--- src/rtl/mips_pkg.sv ---
// mips_pkg
// Shared definitions for the MIPS decode stage: opcode and funct encodings,
// ALU control codes, and the control bundle produced by the control ROM.
// No ports; imported by mips_ctrl_rom and mips_decode_stage.

package mips_pkg;

    // Primary opcodes (inst[31:26])
    localparam logic [5:0] OP_RTYPE = 6'b000000;
    localparam logic [5:0] OP_LW    = 6'b100011;
    localparam logic [5:0] OP_SW    = 6'b101011;
    localparam logic [5:0] OP_BEQ   = 6'b000100;
    localparam logic [5:0] OP_BNE   = 6'b000101;
    localparam logic [5:0] OP_ADDI  = 6'b001000;
    localparam logic [5:0] OP_SLTI  = 6'b001010;
    localparam logic [5:0] OP_ANDI  = 6'b001100;
    localparam logic [5:0] OP_ORI   = 6'b001101;
    localparam logic [5:0] OP_J     = 6'b000010;

    // R-type function codes (inst[5:0])
    localparam logic [5:0] FN_ADD = 6'b100000;
    localparam logic [5:0] FN_SUB = 6'b100010;
    localparam logic [5:0] FN_AND = 6'b100100;
    localparam logic [5:0] FN_OR  = 6'b100101;
    localparam logic [5:0] FN_SLT = 6'b101010;
    localparam logic [5:0] FN_MUL = 6'b011000;
    localparam logic [5:0] FN_DIV = 6'b011010;

    // ALU control codes driven to the execute stage
    typedef enum logic [3:0] {
        ALU_AND = 4'b0000,
        ALU_OR  = 4'b0001,
        ALU_ADD = 4'b0010,
        ALU_MUL = 4'b0011,
        ALU_DIV = 4'b0100,
        ALU_SUB = 4'b0110,
        ALU_SLT = 4'b0111
    } alu_op_t;

    // Everything the decode stage derives from opcode/funct alone.
    // zero_ext, uses_rs and uses_rt stay internal to the stage; the rest
    // are registered straight onto the output ports.
    typedef struct packed {
        alu_op_t alu_ctr;
        logic    reg_dst;
        logic    reg_wrt;
        logic    mem_read;
        logic    mem_wrt;
        logic    mem_reg;
        logic    alu_src;
        logic    branch;
        logic    branch_ne;
        logic    jump;
        logic    illegal;
        logic    zero_ext;
        logic    uses_rs;
        logic    uses_rt;
    } ctrl_t;

endpackage

--- src/rtl/mips_ctrl_rom.sv ---
// mips_ctrl_rom
// Purely combinational opcode/funct to control-bundle lookup.
// Ports:
//   opcode  in  6       inst[31:26]
//   funct   in  6       inst[5:0], only meaningful for R-type
//   ctrl    out ctrl_t  decoded control bundle

module mips_ctrl_rom
    import mips_pkg::*;
(
    input  logic [5:0] opcode,
    input  logic [5:0] funct,
    output ctrl_t      ctrl
);

    // Every field starts cleared; rs counts as read by everything except J,
    // including unknown opcodes, so hazard checks stay conservative.
    always_comb begin
        ctrl         = '0;
        ctrl.alu_ctr = ALU_AND;
        ctrl.uses_rs = 1'b1;
        case (opcode)
            OP_RTYPE: begin
                ctrl.reg_dst = 1'b1;
                ctrl.reg_wrt = 1'b1;
                ctrl.uses_rt = 1'b1;
                case (funct)
                    FN_ADD:  ctrl.alu_ctr = ALU_ADD;
                    FN_SUB:  ctrl.alu_ctr = ALU_SUB;
                    FN_AND:  ctrl.alu_ctr = ALU_AND;
                    FN_OR:   ctrl.alu_ctr = ALU_OR;
                    FN_SLT:  ctrl.alu_ctr = ALU_SLT;
                    FN_MUL:  ctrl.alu_ctr = ALU_MUL;
                    FN_DIV:  ctrl.alu_ctr = ALU_DIV;
                    default: begin
                        // Unknown funct must never write the register file
                        ctrl.alu_ctr = ALU_ADD;
                        ctrl.illegal = 1'b1;
                        ctrl.reg_wrt = 1'b0;
                    end
                endcase
            end
            OP_LW: begin
                ctrl.alu_ctr  = ALU_ADD;
                ctrl.alu_src  = 1'b1;
                ctrl.reg_wrt  = 1'b1;
                ctrl.mem_read = 1'b1;
                ctrl.mem_reg  = 1'b1;
            end
            OP_SW: begin
                ctrl.alu_ctr = ALU_ADD;
                ctrl.alu_src = 1'b1;
                ctrl.mem_wrt = 1'b1;
                ctrl.uses_rt = 1'b1;
            end
            OP_BEQ: begin
                ctrl.alu_ctr = ALU_SUB;
                ctrl.branch  = 1'b1;
                ctrl.uses_rt = 1'b1;
            end
            OP_BNE: begin
                ctrl.alu_ctr   = ALU_SUB;
                ctrl.branch    = 1'b1;
                ctrl.branch_ne = 1'b1;
                ctrl.uses_rt   = 1'b1;
            end
            OP_ADDI: begin
                ctrl.alu_ctr = ALU_ADD;
                ctrl.alu_src = 1'b1;
                ctrl.reg_wrt = 1'b1;
            end
            OP_SLTI: begin
                ctrl.alu_ctr = ALU_SLT;
                ctrl.alu_src = 1'b1;
                ctrl.reg_wrt = 1'b1;
            end
            OP_ANDI: begin
                ctrl.alu_ctr  = ALU_AND;
                ctrl.alu_src  = 1'b1;
                ctrl.reg_wrt  = 1'b1;
                ctrl.zero_ext = 1'b1;
            end
            OP_ORI: begin
                ctrl.alu_ctr  = ALU_OR;
                ctrl.alu_src  = 1'b1;
                ctrl.reg_wrt  = 1'b1;
                ctrl.zero_ext = 1'b1;
            end
            OP_J: begin
                ctrl.jump    = 1'b1;
                ctrl.uses_rs = 1'b0;
            end
            default: ctrl.illegal = 1'b1;
        endcase
    end

endmodule

--- src/rtl/mips_decode_stage.sv ---
// mips_decode_stage
// Registered instruction-decode stage with a one-entry valid/ready output
// register, load-use hazard bubbling, flush, and illegal-opcode flagging.
// Ports:
//   clk, rst_n               clock, synchronous active-low reset
//   flush                    drop held instruction and hazard state
//   in_valid/in_ready/inst   upstream handshake and instruction word
//   out_valid/out_ready      downstream handshake
//   alu_ctr .. illegal       registered control outputs
//   rs, rt, rd, shamt, funct registered instruction fields
//   imm_ext, jaddr           extended immediate, jump target field
//   stall_cnt                saturating count of inserted bubbles

module mips_decode_stage
    import mips_pkg::*;
#(
    parameter int DATA_W = 32,
    parameter int REG_AW = 5,
    parameter int CNT_W  = 16
) (
    input  logic              clk,
    input  logic              rst_n,
    input  logic              flush,
    input  logic              in_valid,
    output logic              in_ready,
    input  logic [DATA_W-1:0] inst,
    output logic              out_valid,
    input  logic              out_ready,
    output logic [3:0]        alu_ctr,
    output logic              reg_dst,
    output logic              reg_wrt,
    output logic              mem_read,
    output logic              mem_wrt,
    output logic              mem_reg,
    output logic              alu_src,
    output logic              branch,
    output logic              branch_ne,
    output logic              jump,
    output logic              illegal,
    output logic [REG_AW-1:0] rs,
    output logic [REG_AW-1:0] rt,
    output logic [REG_AW-1:0] rd,
    output logic [4:0]        shamt,
    output logic [5:0]        funct,
    output logic [DATA_W-1:0] imm_ext,
    output logic [25:0]       jaddr,
    output logic [CNT_W-1:0]  stall_cnt
);

    logic [5:0]        in_op;
    logic [REG_AW-1:0] in_rs;
    logic [REG_AW-1:0] in_rt;
    logic [DATA_W-1:0] in_imm;
    ctrl_t             in_ctrl;
    logic              lw_pend;
    logic [REG_AW-1:0] lw_rt;
    logic              hazard;
    logic              out_free;

    assign in_op = inst[31:26];
    assign in_rs = REG_AW'(inst[25:21]);
    assign in_rt = REG_AW'(inst[20:16]);

    mips_ctrl_rom u_ctrl_rom (
        .opcode (in_op),
        .funct  (inst[5:0]),
        .ctrl   (in_ctrl)
    );

    assign in_imm = in_ctrl.zero_ext ? {{(DATA_W-16){1'b0}}, inst[15:0]}
                                     : {{(DATA_W-16){inst[15]}}, inst[15:0]};

    // lw_rt is never zero while lw_pend is set, so $0 readers never stall
    assign hazard = in_valid & lw_pend &
                    ((in_ctrl.uses_rs & (in_rs == lw_rt)) |
                     (in_ctrl.uses_rt & (in_rt == lw_rt)));

    assign out_free = !out_valid | out_ready;
    assign in_ready = out_free & !hazard & !flush;

    // Priority: reset, flush, hold, hazard bubble, accept. The bubble
    // clears lw_pend so the dependent instruction goes through next cycle.
    always_ff @(posedge clk) begin
        if (!rst_n) begin
            out_valid <= 1'b0;
            lw_pend   <= 1'b0;
            lw_rt     <= '0;
            stall_cnt <= '0;
            alu_ctr   <= '0;
            reg_dst   <= 1'b0;
            reg_wrt   <= 1'b0;
            mem_read  <= 1'b0;
            mem_wrt   <= 1'b0;
            mem_reg   <= 1'b0;
            alu_src   <= 1'b0;
            branch    <= 1'b0;
            branch_ne <= 1'b0;
            jump      <= 1'b0;
            illegal   <= 1'b0;
            rs        <= '0;
            rt        <= '0;
            rd        <= '0;
            shamt     <= '0;
            funct     <= '0;
            imm_ext   <= '0;
            jaddr     <= '0;
        end else if (flush) begin
            out_valid <= 1'b0;
            lw_pend   <= 1'b0;
        end else if (!out_free) begin
            out_valid <= out_valid;
        end else if (hazard) begin
            out_valid <= 1'b0;
            lw_pend   <= 1'b0;
            if (stall_cnt != '1) begin
                stall_cnt <= stall_cnt + 1'b1;
            end
        end else if (in_valid) begin
            out_valid <= 1'b1;
            lw_pend   <= (in_op == OP_LW) && (in_rt != '0);
            lw_rt     <= in_rt;
            alu_ctr   <= in_ctrl.alu_ctr;
            reg_dst   <= in_ctrl.reg_dst;
            reg_wrt   <= in_ctrl.reg_wrt;
            mem_read  <= in_ctrl.mem_read;
            mem_wrt   <= in_ctrl.mem_wrt;
            mem_reg   <= in_ctrl.mem_reg;
            alu_src   <= in_ctrl.alu_src;
            branch    <= in_ctrl.branch;
            branch_ne <= in_ctrl.branch_ne;
            jump      <= in_ctrl.jump;
            illegal   <= in_ctrl.illegal;
            rs        <= in_rs;
            rt        <= in_rt;
            rd        <= REG_AW'(inst[15:11]);
            shamt     <= inst[10:6];
            funct     <= inst[5:0];
            imm_ext   <= in_imm;
            jaddr     <= inst[25:0];
        end else begin
            out_valid <= 1'b0;
        end
    end

endmodule

--- config.mk ---
export PLATFORM = ihp-sg13g2
export DESIGN_NAME = mips_decode_stage
export DESIGN_NICKNAME = d
export VERILOG_FILES = /design/src/rtl/mips_pkg.sv /design/src/rtl/mips_ctrl_rom.sv /design/src/rtl/mips_decode_stage.sv
export SDC_FILE = /design/constraint.sdc
export NUM_CORES = 1
export LEC_CHECK = 0
export BUFFER_PORTS_ARGS = -buffer_cell sg13g2_buf_4
export CORE_MARGIN = 20
export CORE_UTILIZATION = 47
export DETAILED_ROUTE_END_ITERATION = 6
export PLACE_DENSITY = 0.76
export SYNTH_ARGS = -nofsm -noshare
export SYNTH_HDL_FRONTEND = slang
export SYNTH_HIERARCHICAL = 1
export SYNTH_SLANG_ARGS = --single-unit
--- constraint.sdc ---
create_clock -name clk -period 1.55 [get_ports clk]
set_input_delay 0.2325 -clock clk [delete_from_list [all_inputs] [get_ports clk]]
set_output_delay 0.2325 -clock clk [all_outputs]
set_load 0.05 [all_outputs]
# Yosys cells after proc, flatten, opt, wreduce, memory -nomap -nowiden
# Cells that the tools add are included.
# classes
addsub,1
n_eq_ne,19
mux,21
n_bitwise,11
n_reduce_logical,19
# ops
cell,n
$eq 6x6->1 const B,7
$mux 32,1
$eq 6x4->1 const B,4
$pmux 3 s6,1
$add 16x1->16 const B,1
$mux 1,16
$ne 16x16->1 const B,1
$pmux 3 s5,1
$eq 6x3->1 const B,2
$eq 6x5->1 const B,2
$eq 5x5->1,2
$reduce_or 9->1,1
$reduce_and 4->1,2
$reduce_or 7->1,1
$and 1x1->1,6
$eq 6x2->1 const B,1
$logic_not 6->1,1
$reduce_or 2->1,3
$reduce_or 6->1,1
$reduce_bool 5->1,1
$reduce_or 5->1,1
$pmux 1 s2,2
$reduce_or 4->1,1
$logic_not 1->1,3
6 further kinds,9
# word_totals
reg_bits,115
in_bits,37
word_cells,91

# Depth between registers and ports, before layout
# Gate-level depths: netlist of the first run.
# depth
word_depth,9
mapped_depth,11

# By module
# Netlist of the first run, hierarchy kept.
# modules_own_cells
module,n_inst,cells_each,area_each_um2,seq_area_each_um2
mips_decode_stage,1,386,5963.9,2890.3
mips_ctrl_rom,1,76,852.7,0.0

# Worst setup path before layout of the first run
# OpenSTA, ideal clock, no wires.
# synth_timing
path_kind,input to output
startpoint,in inst[31]
endpoint,out in_ready
arrival_time_ps,1454
setup_slack_ps,-137
cell_stages,8
path_cell_list,or2_1 -> nor4_1 -> inv_1 -> and3_1 -> a22oi_1 -> buf_4 -> nor2_1 -> nor3_1
# synth_lines
item,line,text
"start, declared",mips_decode_stage.sv:26,"input logic [DATA_W-1:0] inst,"
"end, declared",mips_decode_stage.sv:25,"output logic in_ready,"

==> results of run 1 <==
[cells in the mapped netlist (all sizes together)]
cell type	n	share of area (%)
nand3b	4	0.75
a22oi	2	0.32
nor4	11	2.6
nand2b	54	7.4
a21oi	46	6.1
nor2b	5	0.67
xnor2	2	0.43
a221oi	2	0.43
tielo	1	0.11
o21ai	12	1.6
mux2	15	4.0
nand2	49	5.3
nor3	16	3.3
buf	83	11
and2	18	2.4
and4	4	0.90
dfrbpq	59	42
a21o	4	0.77
and3	2	0.37
or3	1	0.19
nand4	10	1.6
xor2	8	1.7
or2	4	0.53
nor2	29	3.1
inv	12	1.0
tiehi	1	0.11
nand3	8	1.1
[kinds of logic (layout without fill, tap and decap cells)]
family,after synthesis,in the layout,share of synthesized area [%]
and+or+nand+nor,215,215,30.10
buffers and inverters,95,253,11.92
AOI/OAI and AO/OA,66,66,9.235
DFF,59,59,42.40
muxes,15,15,3.993
xor gates and xnor gates,10,10,2.129
other,2,60,0.2129
[power breakdown]
group	switching, mW	internal, mW	total (mW)
clock	0.443	0.785	1.23
sequential	0.0242	2.11	2.13
combinational	0.343	0.231	0.574
[metrics by stage]
| stage | cells | hold slack, ns | cell area, sq um | setup slack (ns) | setup TNS [ns] |
|---|---|---|---|---|---|
| 2_1_floorplan | 520 | 0.2842 | 7245 | 0.07426 | 0 |
| 3_3_place_gp | 640 | 0.2989 | 9165 | 0.001650 | 0 |
| 3_5_place_dp | 643 | 0.3030 | 9186 | -0.2374 | -3.337 |
| 4_1_cts | 673 | 0.06141 | 9685 | -0.006624 | -0.006624 |
| 5_1_grt | 678 | 0.05369 | 9727 | -0.09468 | -0.1451 |
| 6_report | 678 | 0.07430 | 9727 | 0.002537 | 0 |
[layout make-up]
| type | instances | share of cell area [%] |
|---|---|---|
| inverter | 12 | 0.7275 |
| multi-input combinational | 306 | 32.01 |
| tie | 60 | 4.477 |
| clock inverter | 5 | 0.2798 |
| timing repair buffer | 219 | 28.67 |
| clock buffer | 17 | 4.029 |
| sequential | 59 | 29.81 |
[worst max-delay path, delay by kind of cell (launching register included)]
family          cells  cell delay (ns)
buf+inv             2             0.21
simple gates        3             0.29
compound gates      1             0.16
xor+xnor            1             0.11
flops               1             0.21
[worst max path at each step]
stage          slack, ns         to  cells after the start
2_1_floorplan       0.07   in_ready                      8
3_3_place_gp       0.002  jaddr[18]                     10
3_5_place_dp       -0.24    mem_reg                     12
4_1_cts           -0.007   in_ready                      7
5_1_grt            -0.09   in_ready                     10
6_report           0.003   in_ready                      7
[metal layers]
layer	GRT usage [%]	routed length [um]	up-vias
Metal2	19.46	7830	1592
Metal5	0	8	-
Metal4	0	280	2
Metal3	14.07	7693	63
Metal1	-	-	1907
[repair_timing]
action	CTS	global route
gates resized for setup	7	2
endpoints found under the setup margin	1	11
setup buffers	8	5
hold buffers	0	0
pin swaps	4	3
==> results.yml, run 1 <==
drt:
  wl_per_cell_um: 23.32
  viasPerCell: 5.257
  wirelength_mm: 15.81
  drc: 0
  drt_pass1_iterations: 4
  drt_initial_violations: 152
  via_count: 3564
  postRouteAntennaNets: 0
placement:
  portBuffers: 152
  routabilityCongestion: 0.6026
  post-dp-hpwl_mm: 13.06
timing:
  rsz0062_at_grt: "true"
  count_of_final_hold_check_violations: 0
  tightestPinTransition_ns: 0.2833
  period_needed_ns: 1.547
  worst_clock_skew_ns: 0.003390
  drv_fanout: 1
  finalMaxSlewViolations: 0
  slew-limit-headroom_pct: 88.70
  fmax_mhz: 646.2
  post-route-period-util_pct: 99.84
  setup_viol_count_final: 0
grt:
  grt_max_degree: 17
  global_route_wire_length_before_repair_mm: 24.08
  number_of_antenna_violations_at_the_first_check_in_global_routing: 0
  grt_util_all_layers_pct: 8.234
  first_global_vias: 3604
  grt_overflow_total: 0
final_layout:
  final_common_cell: "sg13g2_buf_4"
  area.growth.synth_to_final_pct: 42.69
  regArea_sq_um: 2899
  largest_reg_flops: 16
  multi_input_combinational_cell_area_sq_um: 3114
  postLayoutCoreUtil_pct: 69.17
  top_register: "stall_cnt"
  num_antenna_cells: 0
  final_layout_size_suffix_gt1_share_pct: 31.56
  mostFrequentLayoutCells: "sg13g2_buf_4, sg13g2_tiehi, sg13g2_dfrbpq_1, sg13g2_buf_1, sg13g2_nand2b_1"
  num-nets-final: 712
  fillerInstances: 673
worst_setup_path:
  regToRegSetupSlack_ns: 0.05
  timing.critical_path.from: "jaddr[19]"
  crit_path_dat_ns: 1.31
  type_of_element_launching_the_critical_path: "register"
  timing_worst_setup_path_type: "register to output port"
  path_cells: "xor2_1 > nor4_2 > a22oi_1 > buf_8 > nor2_2 > nor3_2 > buf_8"
  timing.critical_path.required_ns: 1.32
  critical_path_peak_fanout: 4
  crit_path_end_kind: "output port"
  critPathMostFrequentCell: "sg13g2_buf_8"
  worst_r2r_startpoint: "jaddr[19]"
  cpMaxStageDelayCell: "sg13g2_dfrbpq_2"
  reg2reg_to: "stall_cnt[7]"
  rr_worst_depth: 8
  crit_path_max_incr_delay_ns: 0.21
yosys:
  post_syn_instances: 462
  synth.cell_area_sq_um: 6817
  yosysUniqueCellTypes: 37
  yosysSeqAreaShare_pct: 42.40
  synth_area_per_cell_sq_um: 14.75
  postSynthRegisterBits: 59
  synthesis.yosys.warnings: 4
clock_network:
  numClockSinks: 59
  cts.clk_slew.worst_paths_ns: 0.03
  clkLatencyLatePin_ns: 0.33
  cts_max_level: 4
  cts_root_buffer: "sg13g2_buf_4"
  cts_tree: "done"
  clockBufferDepth: 2
  clock_buffers_created_by_tritoncts: 17
min_path:
  hold_end: "rd[0]"
  worstHoldPathType: "input pin to register"
  min_path_cells: 3
  hp-start: "inst[11]"
floorplan:
  die_area_sq_um: 25740
  core_area_sq_um: 14060
  floorplan.die.height_um: 160.4
  rows: 31
  tapcell.inserted: 0
  number_of_i_o_pins: 153
  floorplan.initialDensity_pct: 48.48
  fp.dieW_um: 160.4
status:
  violations: "fanout limit"
  run_status: "complete, but fails checks"
power:
  power_per_cell_area_nw_per_um2: 404.5
  max-vdd-ir-drop_mv: 6.828
  total_power_mw: 3.935
  leakagePower_nw: 351.3
run:
  number_of_maximum_capacitance_violations: 0
Note: power is estimated with default switching activity, not from simulation.
==> run 2: changes to the inputs <==
--- a/config.mk
+++ b/config.mk
@@ -10,2 +10,3 @@
 export CORE_UTILIZATION = 47
+export CTS_CLUSTER_DIAMETER = 40
 export DETAILED_ROUTE_END_ITERATION = 6
==> constraint.sdc (replaced) <==
create_clock -name clk -period 1.55 [get_ports clk]
set_input_delay 0.31 -clock clk [delete_from_list [all_inputs] [get_ports clk]]
set_output_delay 0.31 -clock clk [all_outputs]
set_load 0.1 [all_outputs]
==> results.yml, run 2 (synthesis results as in run 1) <==
final_layout:
  instances_no_fill: 712
  num-nets-final: 736
  top_register: "stall_cnt"
  final_area_sq_um: 10320
  final_layout_size_suffix_gt1_share_pct: 34.41
  mostFrequentLayoutCells: "sg13g2_buf_4, sg13g2_buf_1, sg13g2_tiehi, sg13g2_nand2b_1, sg13g2_dfrbpq_1"
  final_common_cell: "sg13g2_buf_4"
  largest_reg_flops: 16
  area.growth.synth_to_final_pct: 51.34
  fillerInstances: 629
  num_antenna_cells: 0
power:
  leakagePower_nw: 325.9
  power_per_cell_area_nw_per_um2: 415.7
  max-vdd-ir-drop_mv: 4.913
  total_power_mw: 4.289
floorplan:
  rows: 31
  floorplan.die.height_um: 160.4
  die_area_sq_um: 25740
  tapcell.inserted: 0
  floorplan.initialDensity_pct: 48.48
  core_area_sq_um: 14060
  number_of_i_o_pins: 153
  fp.dieW_um: 160.4
drt:
  drt_pass1_iterations: 4
  postRouteAntennaNets: 0
  wl_per_cell_um: 23.70
  viasPerCell: 5.149
  wirelength_mm: 16.87
  via_count: 3666
  drt_initial_violations: 188
  drc: 0
timing:
  post-route-period-util_pct: 101.9
  setup_viol_count_final: 1
  worst_clock_skew_ns: 0.004452
  rsz0062_at_grt: "true"
  fmax_mhz: 632.8
  slew-limit-headroom_pct: 90.08
  period_needed_ns: 1.580
  drv_fanout: 1
  count_of_final_hold_check_violations: 0
  finalMaxSlewViolations: 0
  tightestPinTransition_ns: 0.2486
  final_critical_path_setup_slack_ns: -0.03018
worst_setup_path:
  timing_worst_setup_path_type: "register to output port"
  crit_path_end_kind: "output port"
  path_cells: "buf_1 > xnor2_1 > and3_1 > a22oi_1 > nor2_2 > nor3_2 > buf_8"
  critical_path_peak_fanout: 4
  type_of_element_launching_the_critical_path: "register"
  timing.critical_path.required_ns: 1.24
  crit_path_dat_ns: 1.27
  crit_path_max_incr_delay_ns: 0.20
  cpMaxStageDelayCell: "sg13g2_dfrbpq_2"
run:
  number_of_maximum_capacitance_violations: 0
clock_network:
  cts.hold.buffers_added: 0
  clockBufferDepth: 2
  cts_root_buffer: "sg13g2_buf_4"
  cts_tree: "done"
  clkLatencyLatePin_ns: 0.33
  cts.clk_slew.worst_paths_ns: 0.03
  clock_buffers_created_by_tritoncts: 17
  numClockSinks: 59
  cts_max_level: 4
placement:
  placed_cells: 648
  portBuffers: 152
  post-dp-hpwl_mm: 13.55
  post_dp_cell_area_sq_um: 9299
  routabilityCongestion: 0.5994
min_path:
  worstHoldPathType: "input pin to register"
grt:
  global_route_wire_length_before_repair_mm: 25.27
  grt.metal2_usage_pct: 21.82
  grt_overflow_total: 0
  use_metal4_pct: 0.2637
  globalRoutemetal3Util_pct: 13.47
  grt_most_used_layer: "Metal2"
  number_of_antenna_violations_at_the_first_check_in_global_routing: 0
  grt_max_degree: 17
  grt_util_all_layers_pct: 8.636
  first_global_vias: 3745
status:
  violations: "fanout limit, setup timing"
  run_status: "complete, but fails checks"
==> run 2: routing by layer <==
metal | wire, um | part of all wire, % | up-vias
Metal5 | 0 | 0 | -
Metal1 | - | - | 1962
Metal2 | 9293 | 55 | 1639
Metal3 | 7256 | 43 | 65
Metal4 | 321 | 1.9 | 0
==> run 2: layout make-up <==
class	count	area, sq um	area share [%]
multi-input cells	306	3193	30.95
repair buffers	243	3211	31.13
clock buffers	27	464.5	4.502
clock inverters	5	27.22	0.2638
flip-flops and latches	59	2914	28.24
tie cells	60	435.5	4.221
inverters	12	70.76	0.6859
==> run 2: repair_timing <==
item,CTS,global route
resized for setup,14,29
setup buffers,13,23
endpoints found under the setup margin,1,52
pin swaps,13,10
==> run 2: path summary, 6_finish.rpt <==
check                   from    endpoint  slack, ns  depth (start not counted)
hold reg to reg   alu_ctr[3]  alu_ctr[3]       0.31                          2
hold / removal      inst[12]       rd[1]       0.15                          3
setup / recovery   jaddr[19]    in_ready      -0.03                          7
setup reg to reg   jaddr[19]    funct[3]       0.04                         12
==> run 2: where the power goes <==
part	total, mW	internal [mW]	switching (mW)
combinational	0.813	0.273	0.540
sequential	2.13	2.11	0.0237
clock	1.34	0.859	0.484
total	4.29	3.24	1.05
==> run 2: stage by stage <==
step / setup TNS, ns / utilization [%] / hold WS [ns] / setup slack, ns
after floorplan: -0.2873 / - / 0.2842 / -0.2873
after global placement: -2.183 / 66.13 / 0.2960 / -0.09757
after global routing: -0.7803 / 73.37 / 0.1231 / -0.1244
after CTS: -0.05478 / 71.17 / 0.1335 / -0.04947
final: -0.03018 / 73.37 / 0.1475 / -0.03018
after detailed placement: -7.516 / 66.13 / 0.2993 / -0.2068
==> run 2: critical path: cells and delay by family (launching register included) <==
family / cells / cell delay, ns
simple gates: 3 / 0.28
xor+xnor: 1 / 0.10
flops: 1 / 0.20
compound gates: 1 / 0.13
buf+inv: 2 / 0.22
==> run 3: changes to the inputs <==
GPL_TIMING_DRIVEN = 0   (was unset)
MAX_ROUTING_LAYER = Metal4   (was unset)
==> results.yml, run 3 (synthesis results as in run 1) <==
drt:
  drt_initial_violations: 247
  wl_per_cell_um: 24.41
  via_count: 3930
  wirelength_mm: 18.36
  drc: 0
  viasPerCell: 5.226
  drt_pass1_iterations: 4
  postRouteAntennaNets: 0
clock_network:
  cts_root_buffer: "sg13g2_buf_4"
  clock_buffers_created_by_tritoncts: 17
  cts_tree: "done"
  cts_max_level: 4
  clockBufferDepth: 2
  cts.clk_slew.worst_paths_ns: 0.03
  numClockSinks: 59
  clkLatencyLatePin_ns: 0.33
final_layout:
  final_layout_size_suffix_gt1_share_pct: 31.52
  multi_input_combinational_cell_area_sq_um: 3166
  regArea_sq_um: 2914
  area.growth.synth_to_final_pct: 55.44
  num_antenna_cells: 0
  top_register: "stall_cnt"
  largest_reg_flops: 16
  postLayoutCoreUtil_pct: 75.35
  num-nets-final: 776
  mostFrequentLayoutCells: "sg13g2_buf_4, sg13g2_buf_1, sg13g2_tiehi, sg13g2_nand2b_1, sg13g2_nand2_1"
  final_common_cell: "sg13g2_buf_4"
  fillerInstances: 639
worst_setup_path:
  timing.critical_path.required_ns: 1.24
  timing.critical_path.from: "inst[27]"
  type_of_element_launching_the_critical_path: "input pin"
  rr_worst_depth: 8
  reg2reg_to: "stall_cnt[13]"
  crit_path_end_kind: "output port"
  cp_num_buf_inv: 4
  crit_path_dat_ns: 1.38
  critPathMostFrequentCell: "sg13g2_nor2_2"
  worst_r2r_startpoint: "stall_cnt[7]"
  regToRegSetupSlack_ns: 0.08
  path_cells: "buf_4 > buf_16 > nand3b_1 > nor2_2 > a21oi_2 > nor2_2 > and3_1 > a22oi_1 > buf_4 > nor2_2 > nor3_2 > buf_8"
  critical_path_peak_fanout: 8
  cpMaxStageDelayCell: "sg13g2_and3_1"
  crit_path_max_incr_delay_ns: 0.13
  cpLargestDelayFamily: "simple AND/OR/NAND/NOR gates"
  timing_worst_setup_path_type: "input pin to output port"
grt:
  global_route_wire_length_before_repair_mm: 28.44
  number_of_antenna_violations_at_the_first_check_in_global_routing: 0
  grt_util_all_layers_pct: 13.54
  grt_overflow_total: 0
  first_global_vias: 4049
  grt_max_degree: 17
power:
  leakagePower_nw: 307.2
  total_power_mw: 4.312
  power_per_cell_area_nw_per_um2: 406.9
  max-vdd-ir-drop_mv: 4.747
floorplan:
  tapcell.inserted: 0
  floorplan.initialDensity_pct: 48.48
  number_of_i_o_pins: 153
  fp.dieW_um: 160.4
  rows: 31
  die_area_sq_um: 25740
  floorplan.die.height_um: 160.4
  core_area_sq_um: 14060
placement:
  detailedPlace.worstSlack_ns: -0.6730
  routabilityCongestion: 0.7363
  portBuffers: 152
  post-dp-hpwl_mm: 14.70
min_path:
  min_path_cells: 3
  hold_end: "imm_ext[10]"
  worstHoldPathType: "input pin to register"
  hp-start: "inst[10]"
timing:
  period_needed_ns: 1.694
  drv_fanout: 1
  finalMaxSlewViolations: 0
  hold-worst-slack_ns: 0.1455
  setup_viol_count_final: 1
  count_of_final_hold_check_violations: 0
  slew-limit-headroom_pct: 89.56
  rsz0062_at_grt: "true"
  fmax_mhz: 590.2
  setup_tns_ns: -0.1443
  tightestPinTransition_ns: 0.2619
  post-route-period-util_pct: 109.3
  worst_clock_skew_ns: 0.006543
  final_critical_path_setup_slack_ns: -0.1443
run:
  number_of_maximum_capacitance_violations: 0
status:
  violations: "fanout limit, setup timing"
  run_status: "complete, but fails checks"
## run 3: per-stage QoR
stage / cell area (sq um) / cells
after floorplan: 7279 / 520
after global routing: 10600 / 752
after detailed placement: 9689 / 700
after global placement: 9486 / 672
final: 10600 / 752
after CTS: 10540 / 757
## run 3: worst max path at each step
stage | endpoint | slack, ns | depth (start not counted)
6_report | in_ready | -0.14 | 12
2_1_floorplan | in_ready | -0.29 | 8
3_5_place_dp | stall_cnt[6] | -0.67 | 13
5_1_grt | in_ready | -0.23 | 12
3_3_place_gp | in_ready | -0.29 | 10
4_1_cts | in_ready | -0.21 | 12
## run 3: routing by layer
layer	global-route usage [%]	share of wire, %	routed length [um]	vias up
Metal5	-	0	0	-
Metal4	0.2813	4.5	825	0
Metal3	15.08	44	8044	117
Metal2	24.81	52	9488	1771
Metal1	-	-	-	2042
## run 3: worst reg2reg max path, stage delays in order, from the launching register on
cell             delay (ns)
sg13g2_dfrbpq_2        0.20
sg13g2_and4_1          0.21
sg13g2_and4_1          0.19
sg13g2_buf_8           0.09
sg13g2_and4_2          0.24
sg13g2_buf_8           0.10
sg13g2_buf_4           0.13
sg13g2_nor3_2          0.06
sg13g2_mux2_1          0.13
## run 3: final cells by class
cell class              count  share of cell area (%)
clock inverters             5                  0.2568
inverters                  12                  0.6678
plain buffers              79                   5.805
clock buffers              27                   4.384
repair buffers            204                   27.40
multi-input cells         306                   29.88
flip-flops and latches     59                   27.50
tie cells                  60                   4.110
## run 3: timing repair
action / CTS / global route
hold buffers: 0 / 0
endpoints found under the setup margin: 53 / 47
pin swaps: 9 / 6
setup buffers: 29 / 3
resized for setup: 33 / 25
## run 3: power breakdown
group          internal, mW  total, mW  switching [mW]
registers              2.11       2.13          0.0225
clock network         0.859       1.35           0.487
logic                 0.282      0.836           0.553
